**src/rtl/irq_eoi_ctrl_pkg.sv**
```systemverilog
`default_nettype none
// ---------------------------------------------------------------------------
// Module  : irq_pkg
// Brief   : Shared defaults and types for the IRQ/EOI pad responder.
// Revision: 1.0
// ---------------------------------------------------------------------------
package irq_pkg;

  localparam int DEF_N_IRQ = 16;
  localparam int DEF_ID_W  = $clog2(DEF_N_IRQ);

  typedef logic [DEF_ID_W-1:0] irq_id_t;

  typedef enum logic [0:0] {
    IDLE  = 1'b0,
    PULSE = 1'b1
  } eoi_state_t;

endpackage
`default_nettype wire

```
**src/rtl/irq_eoi_ctrl_if.sv**
```systemverilog
`default_nettype none
// ---------------------------------------------------------------------------
// Module  : irq_eoi_ctrl_if
// Brief   : Claim and completion handshakes between the core and the IRQ/EOI responder.
// Revision: 1.0
// ---------------------------------------------------------------------------
interface irq_eoi_ctrl_if;
  import irq_pkg::*;

  logic    claim_valid;
  irq_id_t claim_id;
  logic    claim_ready;
  logic    done_valid;
  irq_id_t done_id;
  logic    done_ready;

  // master = core side, slave = controller side
  modport master (
    input  claim_valid,
    input  claim_id,
    output claim_ready,
    output done_valid,
    output done_id,
    input  done_ready
  );

  modport slave (
    output claim_valid,
    output claim_id,
    input  claim_ready,
    input  done_valid,
    input  done_id,
    output done_ready
  );

endinterface
`default_nettype wire

```
**src/rtl/irq_eoi_ctrl_eoi_pulse_gen.sv**
```systemverilog
`default_nettype none
// ---------------------------------------------------------------------------
// Module  : eoi_pulse_gen
// Brief   : One-at-a-time EOI pulse FSM; drives eoi[id] for EOI_CYCLES clocks.
// Revision: 1.0
// ---------------------------------------------------------------------------
module eoi_pulse_gen
  import irq_pkg::*;
#(
  parameter int N_IRQ      = DEF_N_IRQ,
  parameter int ID_W       = DEF_ID_W,
  parameter int EOI_CYCLES = 4
) (
  input  logic             clk,
  input  logic             rst,
  input  logic             start,
  input  logic [ID_W-1:0]  id,
  output logic [N_IRQ-1:0] eoi,
  output logic             ready,
  output logic             finish,
  output logic [ID_W-1:0]  finish_id
);

  localparam int CNT_W = (EOI_CYCLES > 1) ? $clog2(EOI_CYCLES) : 1;

  eoi_state_t       r_state, w_state_nxt;
  logic [CNT_W-1:0] r_cnt, w_cnt_nxt;
  logic [ID_W-1:0]  r_id, w_id_nxt;

  always_ff @(posedge clk or posedge rst) begin
    if (rst) begin
      r_state <= IDLE;
      r_cnt   <= '0;
      r_id    <= '0;
    end else begin
      r_state <= w_state_nxt;
      r_cnt   <= w_cnt_nxt;
      r_id    <= w_id_nxt;
    end
  end

  // eoi is decoded from state so an async reset drops it in the same instant
  always_comb begin
    w_state_nxt = r_state;
    w_cnt_nxt   = r_cnt;
    w_id_nxt    = r_id;
    eoi         = '0;
    ready       = 1'b0;
    finish      = 1'b0;
    case (r_state)
      IDLE: begin
        ready = 1'b1;
        if (start) begin
          w_state_nxt = PULSE;
          w_id_nxt    = id;
          w_cnt_nxt   = CNT_W'(EOI_CYCLES - 1);
        end
      end
      PULSE: begin
        eoi = N_IRQ'(1) << r_id;
        if (r_cnt == '0) begin
          w_state_nxt = IDLE;
          finish      = 1'b1;
        end else begin
          w_cnt_nxt = r_cnt - 1'b1;
        end
      end
      default: w_state_nxt = IDLE;
    endcase
  end

  assign finish_id = r_id;

endmodule
`default_nettype wire

```
**src/rtl/irq_eoi_ctrl.sv**
```systemverilog
`default_nettype none
// ---------------------------------------------------------------------------
// Module  : irq_eoi_ctrl
// Brief   : Synchronises pad IRQs, latches edges, arbitrates claims, issues EOI pulses.
// Revision: 1.0
// ---------------------------------------------------------------------------
module irq_eoi_ctrl
  import irq_pkg::*;
#(
  parameter int N_IRQ       = DEF_N_IRQ,
  parameter int ID_W        = DEF_ID_W,
  parameter int SYNC_STAGES = 2,
  parameter int EOI_CYCLES  = 4
) (
  input  logic             clk,
  input  logic             rst,
  input  logic [N_IRQ-1:0] irq,
  input  logic [N_IRQ-1:0] irq_mask,
  irq_eoi_ctrl_if.slave    bus,
  output logic [N_IRQ-1:0] eoi,
  output logic [N_IRQ-1:0] pending,
  output logic [N_IRQ-1:0] in_service,
  output logic             done_err
);

  logic [N_IRQ-1:0] w_edge;
  logic [N_IRQ-1:0] r_pending, r_in_service;
  logic [N_IRQ-1:0] w_eligible, w_claim_set, w_fin_clr;
  logic [ID_W-1:0]  w_pick_id, r_claim_id, w_done_id, w_finish_id;
  logic             w_any, r_claim_valid, w_claim_fire;
  logic             w_done_fire, w_done_ok, w_start, w_finish, r_done_err;

  for (genvar i = 0; i < N_IRQ; i++) begin : g_sync
    logic [SYNC_STAGES-1:0] r_sync;
    logic                   r_dly;

    always_ff @(posedge clk or posedge rst) begin
      if (rst) begin
        r_sync <= '0;
        r_dly  <= 1'b0;
      end else begin
        r_sync <= {r_sync[SYNC_STAGES-2:0], irq[i]};
        r_dly  <= r_sync[SYNC_STAGES-1];
      end
    end

    assign w_edge[i] = r_sync[SYNC_STAGES-1] & ~r_dly;
  end

  assign w_eligible = r_pending & ~irq_mask & ~r_in_service;
  assign w_any      = |w_eligible;

  // Descending scan so the lowest set index is the last one written
  always_comb begin
    w_pick_id = '0;
    for (int i = N_IRQ - 1; i >= 0; i--) begin
      if (w_eligible[i]) w_pick_id = ID_W'(i);
    end
  end

  assign w_claim_fire = r_claim_valid & bus.claim_ready;
  assign w_claim_set  = w_claim_fire ? (N_IRQ'(1) << r_claim_id) : '0;

  // An offer is frozen until taken; after a take the idle cycle re-arbitrates
  always_ff @(posedge clk or posedge rst) begin
    if (rst) begin
      r_claim_valid <= 1'b0;
      r_claim_id    <= '0;
    end else if (r_claim_valid) begin
      if (bus.claim_ready) r_claim_valid <= 1'b0;
    end else begin
      r_claim_valid <= w_any;
      r_claim_id    <= w_pick_id;
    end
  end

  assign w_done_id   = bus.done_id;
  assign w_done_fire = bus.done_valid & bus.done_ready;
  assign w_done_ok   = ({1'b0, w_done_id} < (ID_W + 1)'(N_IRQ)) && r_in_service[w_done_id];
  assign w_start     = w_done_fire & w_done_ok;
  assign w_fin_clr   = w_finish ? (N_IRQ'(1) << w_finish_id) : '0;

  // New edges override a same-cycle claim clear so no interrupt is dropped
  always_ff @(posedge clk or posedge rst) begin
    if (rst) begin
      r_pending    <= '0;
      r_in_service <= '0;
      r_done_err   <= 1'b0;
    end else begin
      r_pending    <= (r_pending & ~w_claim_set) | w_edge;
      r_in_service <= (r_in_service & ~w_fin_clr) | w_claim_set;
      r_done_err   <= w_done_fire & ~w_done_ok;
    end
  end

  eoi_pulse_gen #(
    .N_IRQ      (N_IRQ),
    .ID_W       (ID_W),
    .EOI_CYCLES (EOI_CYCLES)
  ) u_eoi_pulse_gen (
    .clk       (clk),
    .rst       (rst),
    .start     (w_start),
    .id        (w_done_id),
    .eoi       (eoi),
    .ready     (bus.done_ready),
    .finish    (w_finish),
    .finish_id (w_finish_id)
  );

  assign bus.claim_valid = r_claim_valid;
  assign bus.claim_id    = r_claim_id;
  assign pending         = r_pending;
  assign in_service      = r_in_service;
  assign done_err        = r_done_err;

endmodule
`default_nettype wire

```
**src/flat_wrapper.sv**
```systemverilog
// flat-port wrapper written by rule: the top's interface ports become plain ports
module irq_eoi_ctrl_flat import irq_pkg::*;
#(
  parameter int N_IRQ       = DEF_N_IRQ,
  parameter int ID_W        = DEF_ID_W,
  parameter int SYNC_STAGES = 2,
  parameter int EOI_CYCLES  = 4
)
  (clk, rst, irq, irq_mask, eoi, pending, in_service, done_err, bus_claim_valid, bus_claim_id, bus_claim_ready, bus_done_valid, bus_done_id, bus_done_ready);
  irq_eoi_ctrl_if bus_i ();
  input  logic clk;
  input  logic rst;
  input  logic [N_IRQ-1:0] irq;
  input  logic [N_IRQ-1:0] irq_mask;
  output logic [N_IRQ-1:0] eoi;
  output logic [N_IRQ-1:0] pending;
  output logic [N_IRQ-1:0] in_service;
  output logic done_err;
  output wire logic [$bits(bus_i.claim_valid)-1:0] bus_claim_valid;
  output wire logic [$bits(bus_i.claim_id)-1:0] bus_claim_id;
  input wire logic [$bits(bus_i.claim_ready)-1:0] bus_claim_ready;
  input wire logic [$bits(bus_i.done_valid)-1:0] bus_done_valid;
  input wire logic [$bits(bus_i.done_id)-1:0] bus_done_id;
  output wire logic [$bits(bus_i.done_ready)-1:0] bus_done_ready;
  assign bus_claim_valid = bus_i.claim_valid;
  assign bus_claim_id = bus_i.claim_id;
  assign bus_i.claim_ready = bus_claim_ready;
  assign bus_i.done_valid = bus_done_valid;
  assign bus_i.done_id = bus_done_id;
  assign bus_done_ready = bus_i.done_ready;
  irq_eoi_ctrl #(.N_IRQ(N_IRQ), .ID_W(ID_W), .SYNC_STAGES(SYNC_STAGES), .EOI_CYCLES(EOI_CYCLES)) u_core (.clk(clk), .rst(rst), .irq(irq), .irq_mask(irq_mask), .bus(bus_i), .eoi(eoi), .pending(pending), .in_service(in_service), .done_err(done_err));
endmodule
```
**config.mk**
```make
export PLATFORM = ihp-sg13g2
export DESIGN_NAME = irq_eoi_ctrl_flat
export DESIGN_NICKNAME = d
export VERILOG_FILES = /design/src/rtl/irq_eoi_ctrl_pkg.sv /design/src/rtl/irq_eoi_ctrl_if.sv /design/src/rtl/irq_eoi_ctrl_eoi_pulse_gen.sv /design/src/rtl/irq_eoi_ctrl.sv /design/src/flat_wrapper.sv
export SDC_FILE = /design/constraint.sdc
export NUM_CORES = 1
export LEC_CHECK = 0
export ABC_AREA = 1
export ABC_CLOCK_PERIOD_IN_PS = 1900
export BUFFER_PORTS_ARGS = -buffer_cell sg13g2_buf_2
export CORE_MARGIN = 20
export CORE_UTILIZATION = 48
export DETAILED_ROUTE_END_ITERATION = 7
export PLACE_DENSITY = 0.77
export SLEW_MARGIN = 20
export SYNTH_ARGS = -nofsm -noshare
export SYNTH_HDL_FRONTEND = slang
export SYNTH_SLANG_ARGS = --single-unit
```
**constraint.sdc**
```tcl
create_clock -name clk -period 1.9 [get_ports clk]
set_input_delay 0.095 -clock clk [delete_from_list [all_inputs] [get_ports clk]]
set_output_delay 0.095 -clock clk [all_outputs]
set_load 0.01 [all_outputs]
```
* Word-level counts from Yosys, hierarchy flattened
Index checks and enable logic that the tools add are counted.
Operators by class: $lt $le $gt $ge 1, shift operators 2, bitwise logic cells 48, multiplexer cells 32, div/mod/pow operators 0, eq/ne operators 2, reductions and logical operators 4, add/subtract/negate cells 1, multiply operators 0
Operators by type and width (number):
- bitwise AND 16 bit | 4
- two-way mux 4 bit | 16
- NOT 16 bit | 4
- two-way mux 16 bit | 3
- bitwise OR 16 bit | 2
- << shifter 1 x 4 -> 16 bit, first input constant | 2
- bitwise AND 1 bit | 20
- NOT 1 bit | 18
- OR reduction 16 bit | 1
- two-way mux 1 bit | 8
- < comparator 4 x 5 -> 1 bit, second input constant | 1
- binary-select mux 1 bit (select 4 bit) | 1
- two-way mux 2 bit | 2
- != test 2 bit, second input constant | 2
- case mux 2 bit (2 select lines) | 1
- AND reduction 2 bit | 2
- zero test 2 bit | 1
- case mux 1 bit (2 select lines) | 1
- subtractor 2 x 1 -> 2 bit, second input constant | 1
Storage, ports and cells: memories 0, bits in writable memories 0, output and inout bits 55, register bits 93, bits of input ports 40, bits in read-only memories 0, latch bits 0

* Logic depth before layout (Yosys ltp)
Gate-level depths: netlist of the first run.
word-level depth 19, depth in mapped cells 18

* By module
A second synthesis of the first run with hierarchy kept.
Second synthesis, totals: cells, all modules 380, area, all modules 6998.1 um^2
Modules (own cells, without submodules):
- irq_eoi_ctrl | sequential area each 4213.0 um^2, times used 1, area an instance 6174.4 um^2, cells each 326
- eoi_pulse_gen | sequential area each 342.9 um^2, times used 1, area an instance 823.7 um^2, cells each 54

* Worst setup path before layout of the first run
Ideal clock, no wire load.
kind register to register, from register u_core.r_pending[15], in the netlist u_core.pending[15], to register u_core.r_claim_id[0], in the netlist u_core.bus.claim_id[0], setup slack 0.848 ns, data required time 1.782 ns, period minus slack after synthesis 1.052 ns, arrival time 0.934 ns, cell stages (with the launch flop) 19, cell sequence dfrbpq_1 -> inv_2 -> nor3_2 -> nand2_1 -> nand2_1 -> nand2_1 -> nand2_1 -> nand2_1 -> nand2_1 -> nand2_1 -> nand2_1 -> nand2_1 -> nand2_1 -> nand2_1 -> nand2_1 -> nand2_1 -> nand2_1 -> nand2_1 -> nand2_1
On the way: word-level cells in the longest chain between the ends 18
RTL lines:
- start, declared | RTL line irq_eoi_ctrl.sv:27 | logic [N_IRQ-1:0] r_pending, r_in_service;
- start signal, assigned | RTL line irq_eoi_ctrl.sv:90 | r_pending <= (r_pending & ~w_claim_set) | w_edge;
- bitwise AND 16 bit (2 in a row) | RTL line irq_eoi_ctrl.sv:50 | assign w_eligible = r_pending & ~irq_mask & ~r_in_service;
- two-way mux 4 bit (16 in a row) | RTL line irq_eoi_ctrl.sv:57 | if (w_eligible[i]) w_pick_id = ID_W'(i);
- end signal, assigned | RTL line irq_eoi_ctrl.sv:73 | r_claim_id <= w_pick_id;
- end, declared | RTL line irq_eoi_ctrl.sv:29 | logic [ID_W-1:0] w_pick_id, r_claim_id, w_done_id, w_finish_id;
Every way passes these cells. A chain may end at the register's enable or synchronous reset.

* Worst setup path in the final report of the first run
from register u_core.r_in_service[8], in the netlist u_core.in_service[8], to register u_core.u_eoi_pulse_gen.r_cnt[0]
On the way: word-level cells in the longest chain between the ends 5
RTL lines:
- start, declared | RTL line irq_eoi_ctrl.sv:27
- start signal, assigned | RTL line irq_eoi_ctrl.sv:91 | r_in_service <= (r_in_service & ~w_fin_clr) | w_claim_set;
- binary-select mux 1 bit (select 4 bit) | RTL line irq_eoi_ctrl.sv:79 | assign w_done_ok = ({1'b0, w_done_id} < (ID_W + 1)'(N_IRQ)) && r_in_service[w_done_id];
- two-way mux 1 bit (not written as such) | RTL line irq_eoi_ctrl.sv:79
- bitwise AND 1 bit | RTL line irq_eoi_ctrl.sv:80 | assign w_start = w_done_fire & w_done_ok;
- != test 2 bit (no source line)
- AND reduction 2 bit (no source line)
- end signal, assigned | RTL line irq_eoi_ctrl_eoi_pulse_gen.sv:37 | r_cnt <= w_cnt_nxt;
- end, declared | RTL line irq_eoi_ctrl_eoi_pulse_gen.sv:27 | logic [CNT_W-1:0] r_cnt, w_cnt_nxt;
Every way passes these cells. The select of a mux whose other input is x is not followed.

==> impl_metrics.tcl, run 1 <==
set metrics [dict create \
    status "finished with violations" \
    violations "max-fanout violations" \
    wl_per_cell_um 26.2 \
    cellInternalPower_mw 4.14 \
    path_buf_inv 2 \
    worst_pin_slew_ns 0.320 \
    worstSetupPathType "flop to flop" \
    antennaDiodeCount 0 \
    synth_simple_gate_area_share_pct 19.6 \
    ys_warn_count 1 \
    crit_fanout 7 \
    grt_max_degree 17 \
    grt_pass1_vias 3027 \
    cp_common_cell "nand3_1" \
    cts_resized 0 \
    synth_cell_type_count 21 \
    leakage_nw 375 \
    cpMaxStageDelayCell "dfrbpq_1" \
    rsz0062_at_grt "no" \
    synth_area_per_cell_um2 18.5 \
    num_rows 30 \
    tap_cells 0 \
    syn_area_um2 6830 \
    track_usage_pct 7.32 \
    gr-total-overflow 0 \
    reg2reg_depth 10 \
    crit_cells 10 \
    seqPwrFrac_pct 58.9 \
    synth_nets 409 \
    routed_via_density 5.77 \
    period_minus_slack_ns 1.29 \
    max_cap_viol_count 0 \
    synth_comb_area_leader "simple AND/OR/NAND/NOR gates" \
    yosys.cell_count.top_type "dfrbpq_1" \
    cts_made_buffers 17 \
    max_slew_margin_pct 87.2 \
    p_comb_share_pct 21.1 \
    finalHoldViolations 0 \
    fanout_violations 1 \
    ys.flop_type "dfrbpq_1" \
    drt_iter0_markers 98 \
    htree_levels 4 \
    clock-sinks 93 \
    p_sw_mw 1.34 \
    die_x_um 159 \
    routabilityCongestion 0.564 \
    antenna_found_initial 0 \
    hpwl_mm 11.2 \
    root_buffer "buf_4" \
    hold_depth 3 \
    drive_gt1_share_pct 23.2 \
    slew_viol_final 0 \
    finalSetupTns_ns 0 \
    synth_cells 369 \
    remaining_drc_errors 0 \
    yosysTopAreaCell "dfrbpq_1" \
    path_cells "inv_1 > nand2_1 > nand3_1 > nand3_1 > nand3_1 > nand2_1 > nand3_1 > buf_1 > o21ai_1 > mux2_1" \
    startpoint_type "flop" \
    fill_cells 654 \
    clock_power_share_pct 20.1 \
    fin_crit_sh_pct 67.7 \
    clock_latency_ns 0.33 \
    ios 95 \
    synth_compound_area_share_pct 7.46 \
    drtPass1Iterations 4 \
    synth_common_cells "dfrbpq_1, inv_1, nand2_1" \
    synthMuxAreaShare_pct 0.266 \
    peakVddDrop_v 0.00842 \
    synth_seq_area_share_pct 66.7 \
    core-area_um2 13500 \
    hp-class "input port to flop" \
    dieArea_um2 25400 \
    finalSetupViolations 0 \
    cpPeakStageDelay_ns 0.20 \
    p_sw_share_pct 24.4 \
    crit_family "simple AND/OR/NAND/NOR gates" \
    dp_cells 481 \
    required_ns 2.11 \
    port_buffers 94 \
    vias 3008 \
    setup.worst_path.end_class "flop" \
    grt_pass1_wl_mm 20.6 \
    synth_top_area_share_pct 66.7 \
    cts_tree "built" \
    stdcell_count 521 \
    synth_xor_area_share_pct 0 \
    cp.arrival_ns 1.50 \
    drt-total-wl_mm 13.7 \
    powerDensity_nw_per_um2 642 \
    start_util_pct 50.6 \
    nNetsFinal 560 \
    synth-seq-cells 93 \
    fmax_ghz 0.777 \
    ys_top_cells_by_area "dfrbpq_1, nand2_1, inv_1, o21ai_1, a21oi_1" \
    syn_to_final_growth_pct 24.9 \
    final.setup_skew_ns 0.00437 \
    drtAntennaViolNets 0 \
    clk_path_buf_depth 2 \
    clk_pin_slew_worst_paths_ns 0.04 \
    die_h_um 159 \
]
[area by class of cell]
class | instances | area (um2) | area share [%]
Sequential cell | 93 | 4560 | 53.4
Multi-Input combinational cell | 209 | 1870 | 21.9
Timing Repair Buffer | 138 | 1360 | 15.9
Clock buffer | 17 | 392 | 4.59
Inverter | 61 | 345 | 4.04
Clock inverter | 3 | 16.3 | 0.191
[placed cells by master (no fill, tap or decap)]
cell	instances
a21oi_1	23
a22oi_1	1
and2_1	1
buf_1	22
buf_2	96
buf_4	1
buf_8	16
dfrbpq_1	93
dlygate4sd3_1	20
inv_1	59
inv_2	4
inv_4	1
mux2_1	1
nand2_1	57
nand2b_1	17
nand3_1	10
nand3b_1	14
nand4_1	16
nor2_1	22
nor2b_1	3
nor3_1	9
nor3_2	3
o21ai_1	32
[worst paths after layout]
path                                             startpoint                             endpoint  slack (ns)
worst max-delay path                   u_core.in_service[8]      u_core.u_eoi_pulse_gen.r_cnt[0]        0.61
worst min-delay path                         bus_done_id[0]  u_core.u_eoi_pulse_gen.finish_id[0]        0.02
worst max register to register         u_core.in_service[8]      u_core.u_eoi_pulse_gen.r_cnt[0]        0.61
worst min register to register  u_core.g_sync[12].r_sync[0]          u_core.g_sync[12].r_sync[1]        0.19
max in group asynchronous                               rst                u_core.in_service[15]        1.27
min in group asynchronous                               rst                    u_core.pending[9]        0.15
[layer usage]
metal | wire length [um] | track usage [%] | share of wire, %
Metal5 | 0 | 0 | 0
Metal2 | 6880 | 18.0 | 50
Metal3 | 6230 | 11.9 | 46
Metal4 | 563 | 0.107 | 4.1
[worst register-to-register path: stages (launching register included)]
cell and delay [ns]:
dfrbpq_1 0.20, inv_1 0.09, nand2_1 0.06, nand3_1 0.07
nand3_1 0.06, nand3_1 0.09, nand2_1 0.07, nand3_1 0.16
buf_1 0.18, o21ai_1 0.07, mux2_1 0.12
[repair_timing]
action | 4_1_cts | 5_1_grt
setup buffers | 0 | 0
hold buffers | 20 | 0
endpoints found under the setup margin | 0 | 0
hold endpoints to repair | 20 | 0
[cells by family after synthesis]
| group | after synthesis |
|---|---|
| and+or+nand+nor | 152 |
| muxes | 1 |
| buffers and inverters | 67 |
| AOI/OAI and AO/OA | 56 |
| DFF | 93 |
[power groups by stage]
stage          combinational (mW)  sequential (mW)  clock [mW]
2_1_floorplan               0.617             3.25           0
3_3_place_gp                 1.11             3.23           0
3_5_place_dp                 1.13             3.25           0
4_1_cts                      1.17             3.22        1.12
5_1_grt                      1.29             3.25        1.18
6_report                     1.15             3.22        1.10
[registers in the layout, summed over array words and instances (netlist names)]
register / flops
u_core.done_err: 1
u_core.g_sync.r_sync: 32
u_core.g_sync.r_dly: 16
u_core.in_service: 16
u_core.bus.claim_valid: 1
u_core.u_eoi_pulse_gen.r_cnt: 2
u_core.u_eoi_pulse_gen.r_state: 1
u_core.pending: 16
u_core.bus.claim_id: 4
u_core.u_eoi_pulse_gen.finish_id: 4
[through the flow]
step	setup WS, ns	total power [mW]	hold slack (ns)	utilization, %	instance area, um2
floorplan	0.785	3.86	0.127	-	6830
global placement	0.644	4.34	0.184	57.8	7800
detailed placement	0.511	4.38	0.184	57.8	7800
CTS	0.654	5.51	0.00278	63.2	8530
global route	0.512	5.72	0.00907	63.2	8530
finish	0.613	5.48	0.0228	63.2	8530
Power figures use the tool's default switching activity.
==> run 2: changes to the inputs <==
--- a/config.mk
+++ b/config.mk
@@ -6,7 +6,7 @@
 export NUM_CORES = 1
 export LEC_CHECK = 0
 export ABC_AREA = 1
-export ABC_CLOCK_PERIOD_IN_PS = 1900
+export ABC_CLOCK_PERIOD_IN_PS = 1100
 export BUFFER_PORTS_ARGS = -buffer_cell sg13g2_buf_2
 export CORE_MARGIN = 20
 export CORE_UTILIZATION = 48
==> constraint.sdc (replaced) <==
create_clock -name clk -period 1.1 [get_ports clk]
set_input_delay 0.055 -clock clk [delete_from_list [all_inputs] [get_ports clk]]
set_output_delay 0.055 -clock clk [all_outputs]
set_load 0.01 [all_outputs]
==> run 2 against run 1 <==
  * Cell area up 7.2%
  * Critical endpoint is now u_core.bus.claim_id[1]
  * Via count grew 6.2%
  * Combinational power is 110% higher
  * Clock power rose by 74%
  * First-iteration DRC count up 76%
  * Fmax up 6.0%
  * Highest routed layer is now Metal5
  * The flow finishes with violations (max-fanout violations, negative setup slack)
  * Sequential cell count did not move
  * Count of clock-buffer cells in the layout is the same
  * Sequential share of layout area decreased by 3.4 points
  * Clock skew decreased by 0.00051 ns
==> impl_metrics.tcl, run 2 (synthesis results as in run 1) <==
set metrics [dict create \
    cts_tree "built" \
    drive_gt1_share_pct 32.9 \
    required_ns 1.29 \
    crit_fanout 2 \
    remaining_drc_errors 0 \
    wl_per_cell_um 26.7 \
    dieArea_um2 25400 \
    reg2reg_slack_ns -0.11 \
    finalHoldViolations 0 \
    hp-class "input port to flop" \
    report.power.total_mw 9.96 \
    slew_viol_final 0 \
    nNetsFinal 601 \
    max_cap_viol_count 0 \
    grt_pass1_wl_mm 21.9 \
    startpoint_type "flop" \
    metal2_length_mm 8.04 \
    clk_path_buf_depth 2 \
    tap_cells 0 \
    start_util_pct 50.6 \
    setup.worst_path.end_class "flop" \
    layout_common_cells "buf_2, dfrbpq_1, inv_1, buf_1, nand2_1" \
    drtPass1Iterations 4 \
    routabilityCongestion 0.565 \
    fin_ws_ns -0.114 \
    drt_iter0_markers 172 \
    vias 3194 \
    clock_latency_ns 0.33 \
    hpwl_mm 11.5 \
    grt_pass1_vias 3212 \
    wl_metal3_mm 6.53 \
    dp_slack_ns -0.0704 \
    largest-register "u_core.g_sync.r_sync" \
    fanout_violations 1 \
    routed_via_density 5.68 \
    cp.arrival_ns 1.40 \
    fin_crit_sh_pct 110 \
    cpPeakStageDelay_ns 0.20 \
    drtAntennaViolNets 0 \
    finalSetupViolations 9 \
    cpMaxStageDelayCell "dfrbpq_2" \
    leakage_nw 341 \
    die_h_um 159 \
    path_cells "inv_4 > nand3b_1 > buf_1 > buf_1 > nor2b_2 > nor2_2 > nor2_1 > o21ai_1 > a21oi_1 > o21ai_1" \
    syn_to_final_growth_pct 33.9 \
    drt-total-wl_mm 15.0 \
    grt_max_degree 17 \
    antennaDiodeCount 0 \
    period_minus_slack_ns 1.21 \
    htree_levels 4 \
    wl_metal4_um 396 \
    final.setup_skew_ns 0.00385 \
    die_x_um 159 \
    finalSetupTns_ns -0.431 \
    ios 95 \
    clock-sinks 93 \
    clk_pin_slew_worst_paths_ns 0.04 \
    track_usage_pct 7.72 \
    port_buffers 94 \
    max_slew_margin_pct 89.9 \
    cts_made_buffers 17 \
    violations "max-fanout violations, negative setup slack" \
    core-area_um2 13500 \
    powerDensity_nw_per_um2 1090 \
    fill_cells 647 \
    antenna_found_initial 0 \
    num_rows 30 \
    peakVddDrop_v 0.0212 \
    gr-total-overflow 0 \
    largest_reg_flops 32 \
    status "finished with violations" \
    rsz0062_at_grt "yes" \
    root_buffer "buf_4" \
    worst_pin_slew_ns 0.252 \
    worstSetupPathType "flop to flop" \
    layout_commonest_cell "buf_2" \
    fmax_ghz 0.824 \
]
==> run 2: cell types whose count changed in the layout (fill, tap and decap cells not counted), sizes merged <==
cell / delta
buf: +38
dlygate4sd3: +3
==> run 2: per-layer routing <==
metal | up-vias | share of wire (%) | global-route usage (%)
Metal2 | 1459 | 54 | 19.5
Metal3 | 77 | 44 | 12.2
Metal1 | 1655 | - | -
Metal5 | - | 0.13 | 0
Metal4 | 3 | 2.6 | 0
==> run 2: cell type report <==
| cell class | instances | area (um2) | share of cell area [%] |
|---|---|---|---|
| inverters | 61 | 357 | 3.91 |
| clock inverters | 3 | 16.3 | 0.179 |
| clock buffers | 17 | 392 | 4.29 |
| flip-flops and latches | 93 | 4570 | 50.0 |
| repair buffers | 179 | 1760 | 19.3 |
| multi-input cells | 209 | 2050 | 22.4 |
==> run 2: power breakdown <==
group / switching [mW] / internal (mW)
clock: 0.809 / 1.10
combinational: 1.46 / 0.992
sequential: 0.306 / 5.29
total: 2.58 / 7.38
==> run 2: worst paths after layout <==
check / to / cells after the start / start
max reg2reg: u_core.bus.claim_id[1] / 10 / u_core.in_service[14]
min in group asynchronous: u_core.g_sync[8].r_sync[1] / 3 / rst
max in group asynchronous: u_core.pending[15] / 5 / rst
min: u_core.u_eoi_pulse_gen.finish_id[2] / 3 / bus_done_id[2]
max: u_core.bus.claim_id[1] / 10 / u_core.in_service[14]
min reg2reg: u_core.g_sync[10].r_sync[1] / 0 / u_core.g_sync[10].r_sync[0]
==> run 2: critical path: cells and delay by family, from the launching register on <==
family,cells,cell delay [ns]
and+or+nand+nor,4,0.33
AOI/OAI and AO/OA,3,0.36
DFF,1,0.20
buffers and inverters,3,0.19
==> run 2: stage by stage <==
stage / area (um2) / hold WS, ns / utilization, % / instances
3_3_place_gp: 7950 / 0.146 / 58.9 / 495
2_1_floorplan: 6830 / 0.0872 / - / 369
3_5_place_dp: 7950 / 0.146 / 58.9 / 495
4_1_cts: 8830 / 0.00985 / 65.4 / 541
5_1_grt: 9140 / 0.0324 / 67.7 / 562
6_report: 9140 / 0.0400 / 67.7 / 562
==> run 2: what timing repair did <==
item,in CTS,in global routing
pin swaps,2,16
hold endpoints to repair,27,0
resized for setup,23,33
hold buffers,23,0
setup buffers,3,22
endpoints found under the setup margin,17,29
==> run 3: changes to the inputs <==
--- a/config.mk
+++ b/config.mk
@@ -5,7 +5,6 @@
 export SDC_FILE = /design/constraint.sdc
 export NUM_CORES = 1
 export LEC_CHECK = 0
-export ABC_AREA = 1
 export ABC_CLOCK_PERIOD_IN_PS = 1100
 export BUFFER_PORTS_ARGS = -buffer_cell sg13g2_buf_2
 export CORE_MARGIN = 20
==> run 3 against run 2 <==
  * The run ends with max-fanout violations unresolved
  * Critical endpoint is now eoi[1]
  * Critical path depth decreased by 5
  * Routed wire length fell by 3.6%
  * Largest power group unchanged
  * Via count fell by 5.4%
==> impl_metrics.tcl, run 3 <==
set metrics [dict create \
    status "finished with violations" \
    violations "max-fanout violations" \
    synthMuxAreaShare_pct 2.77 \
    fin_ws_ns 0.00689 \
    clk_pin_slew_worst_paths_ns 0.04 \
    cpPeakStageDelay_ns 0.21 \
    cts_made_buffers 17 \
    rr_startpoint "u_core.in_service[4]" \
    synth_comb_area_leader "simple AND/OR/NAND/NOR gates" \
    syn_area_um2 6760 \
    finalHoldViolations 0 \
    startpoint "u_core.u_eoi_pulse_gen.r_state" \
    finalSetupViolations 0 \
    worst_pin_slew_ns 0.272 \
    synth_cells 338 \
    antenna_found_initial 0 \
    largest-register "u_core.g_sync.r_sync" \
    synth_top_area_share_pct 67.5 \
    dp_slack_ns -0.0519 \
    ys.flop_type "dfrbpq_1" \
    layout_common_cells "buf_2, dfrbpq_1, o21ai_1, buf_1, inv_1" \
    final.setup_skew_ns 0.00400 \
    remaining_drc_errors 0 \
    reg2reg_slack_ns 0.007 \
    setup.worst_path.end_class "output port" \
    worstSetupPathType "flop to output port" \
    synth_simple_gate_area_share_pct 14.2 \
    clock_latency_ns 0.34 \
    synth_xor_area_share_pct 0 \
    vias 3021 \
    synth_seq_area_share_pct 67.5 \
    cts_tree "built" \
    synth_compound_area_share_pct 10.4 \
    period_minus_slack_ns 1.09 \
    yosysTopAreaCell "dfrbpq_1" \
    worst_hold_slack_ns 0.0625 \
    tap_cells 0 \
    path_cells "nor2b_2 > nand2_2 > buf_2 > nor2_1 > buf_2" \
    start_util_pct 50.4 \
    antennaDiodeCount 0 \
    num_rows 30 \
    layout_commonest_cell "buf_2" \
    largest_reg_flops 32 \
    core-area_um2 13400 \
    powerDensity_nw_per_um2 1150 \
    cpMaxStageDelayCell "dfrbpq_2" \
    ys_top_cells_by_area "dfrbpq_1, o21ai_1, inv_1, nor3_1, nor2_1" \
    metal2_length_mm 8.03 \
    crit_fanout 4 \
    cp.arrival_ns 1.04 \
    synth_common_cells "dfrbpq_1, o21ai_1, inv_1" \
    peakVddDrop_v 0.0179 \
    grt_max_degree 17 \
    clock-sinks 93 \
    fanout_violations 1 \
    die_x_um 159 \
    placed_cell_area_um2 7890 \
    nNetsFinal 562 \
    synth_area_per_cell_um2 20.0 \
    wl_metal3_mm 6.12 \
    drtAntennaViolNets 0 \
    fin_crit_sh_pct 99.4 \
    drtPass1Iterations 4 \
    reg2reg_to "u_core.u_eoi_pulse_gen.finish_id[0]" \
    hpwl_mm 11.0 \
    reg2reg_depth 6 \
    ios 95 \
    hp-class "input port to flop" \
    wl_metal4_um 255 \
    rsz0062_at_grt "yes" \
    ys_warn_count 1 \
    root_buffer "buf_4" \
    grt_pass1_vias 3075 \
    synth_nets 378 \
    drive_gt1_share_pct 27.1 \
    htree_levels 4 \
    drt_iter0_markers 205 \
    postLayoutCellArea_um2 8940 \
    die_h_um 159 \
    clk_path_buf_depth 2 \
    port_buffers 94 \
    fmax_ghz 0.915 \
    track_usage_pct 7.76 \
    crit_path_end "eoi[1]" \
    slew_viol_final 0 \
    syn_to_final_growth_pct 32.3 \
    synth-seq-cells 93 \
    startpoint_type "flop" \
    cp_common_cell "buf_2" \
    routabilityCongestion 0.567 \
    max_cap_viol_count 0 \
    drt-total-wl_mm 14.4 \
    dieArea_um2 25200 \
    max_slew_margin_pct 89.2 \
    synth_cell_type_count 24 \
    routed_via_density 5.65 \
    gr-total-overflow 0 \
    yosys.cell_count.top_type "dfrbpq_1" \
    leakage_nw 342 \
    wl_per_cell_um 27.0 \
    report.power.total_mw 10.3 \
    grt_pass1_wl_mm 21.9 \
    required_ns 1.04 \
]
-- run 3: what timing repair did --
| action | CTS | global route |
|---|---|---|
| gates cloned | 0 | 0 |
| pin swaps | 2 | 5 |
| hold buffers | 23 | 0 |
| endpoints found under the hold margin | 24 | 0 |
| setup endpoints to repair | 18 | 34 |
| resized for setup | 4 | 20 |
| setup buffers | 6 | 7 |
-- run 3: metrics by stage --
stage,TNS [ns],cells,utilization (%)
after floorplan,0,338,-
after global placement,-0.0269,468,58.9
after detailed placement,-0.136,468,58.9
after CTS,0,529,65.8
after global routing,-0.232,535,66.8
final,0,535,66.8
-- run 3: worst min path at each step --
stage                               from                             endpoint  depth (start not counted)
after global routing      bus_done_id[0]  u_core.u_eoi_pulse_gen.finish_id[0]                          3
after global placement           irq[15]          u_core.g_sync[15].r_sync[0]                          1
after floorplan                   irq[0]           u_core.g_sync[0].r_sync[0]                          0
final                        irq_mask[3]               u_core.bus.claim_id[0]                          6
after CTS                    irq_mask[3]               u_core.bus.claim_id[0]                          6
after detailed placement          irq[0]           u_core.g_sync[0].r_sync[0]                          1
-- run 3: cell families (layout without fill, tap and decap cells) --
family | count (synthesis) | after routing
muxes | 7 | 7
and+or+nand+nor | 110 | 110
buffers and inverters | 53 | 250
DFF | 93 | 93
AOI/OAI and AO/OA | 75 | 75
-- run 3: final cells by class --
| class | count | area [um2] |
|---|---|---|
| Clock buffer | 29 | 479 |
| Inverter | 48 | 267 |
| Clock inverter | 3 | 16.3 |
| Multi-Input combinational cell | 192 | 1900 |
| Sequential cell | 93 | 4570 |
| Fill cell | 647 | 4450 |
| Timing Repair Buffer | 170 | 1710 |
-- run 3: critical path: cells and delay by family, from the launching register on --
family,cells,cell delay (ns)
AND/OR/NAND/NOR,3,0.29
buffers and inverters,2,0.21
flip-flops,1,0.21
-- run 3: power breakdown --
part	internal [mW]	switching [mW]
clock network	1.23	0.854
logic	1.15	1.39
registers	5.30	0.380
total	7.67	2.62
-- run 3: routing by layer --
metal / global-route usage (%) / share of wire [%]
Metal2: 20.2 / 56
Metal3: 11.9 / 42
Metal4: 0 / 1.8
Metal5: 0 / 0.24
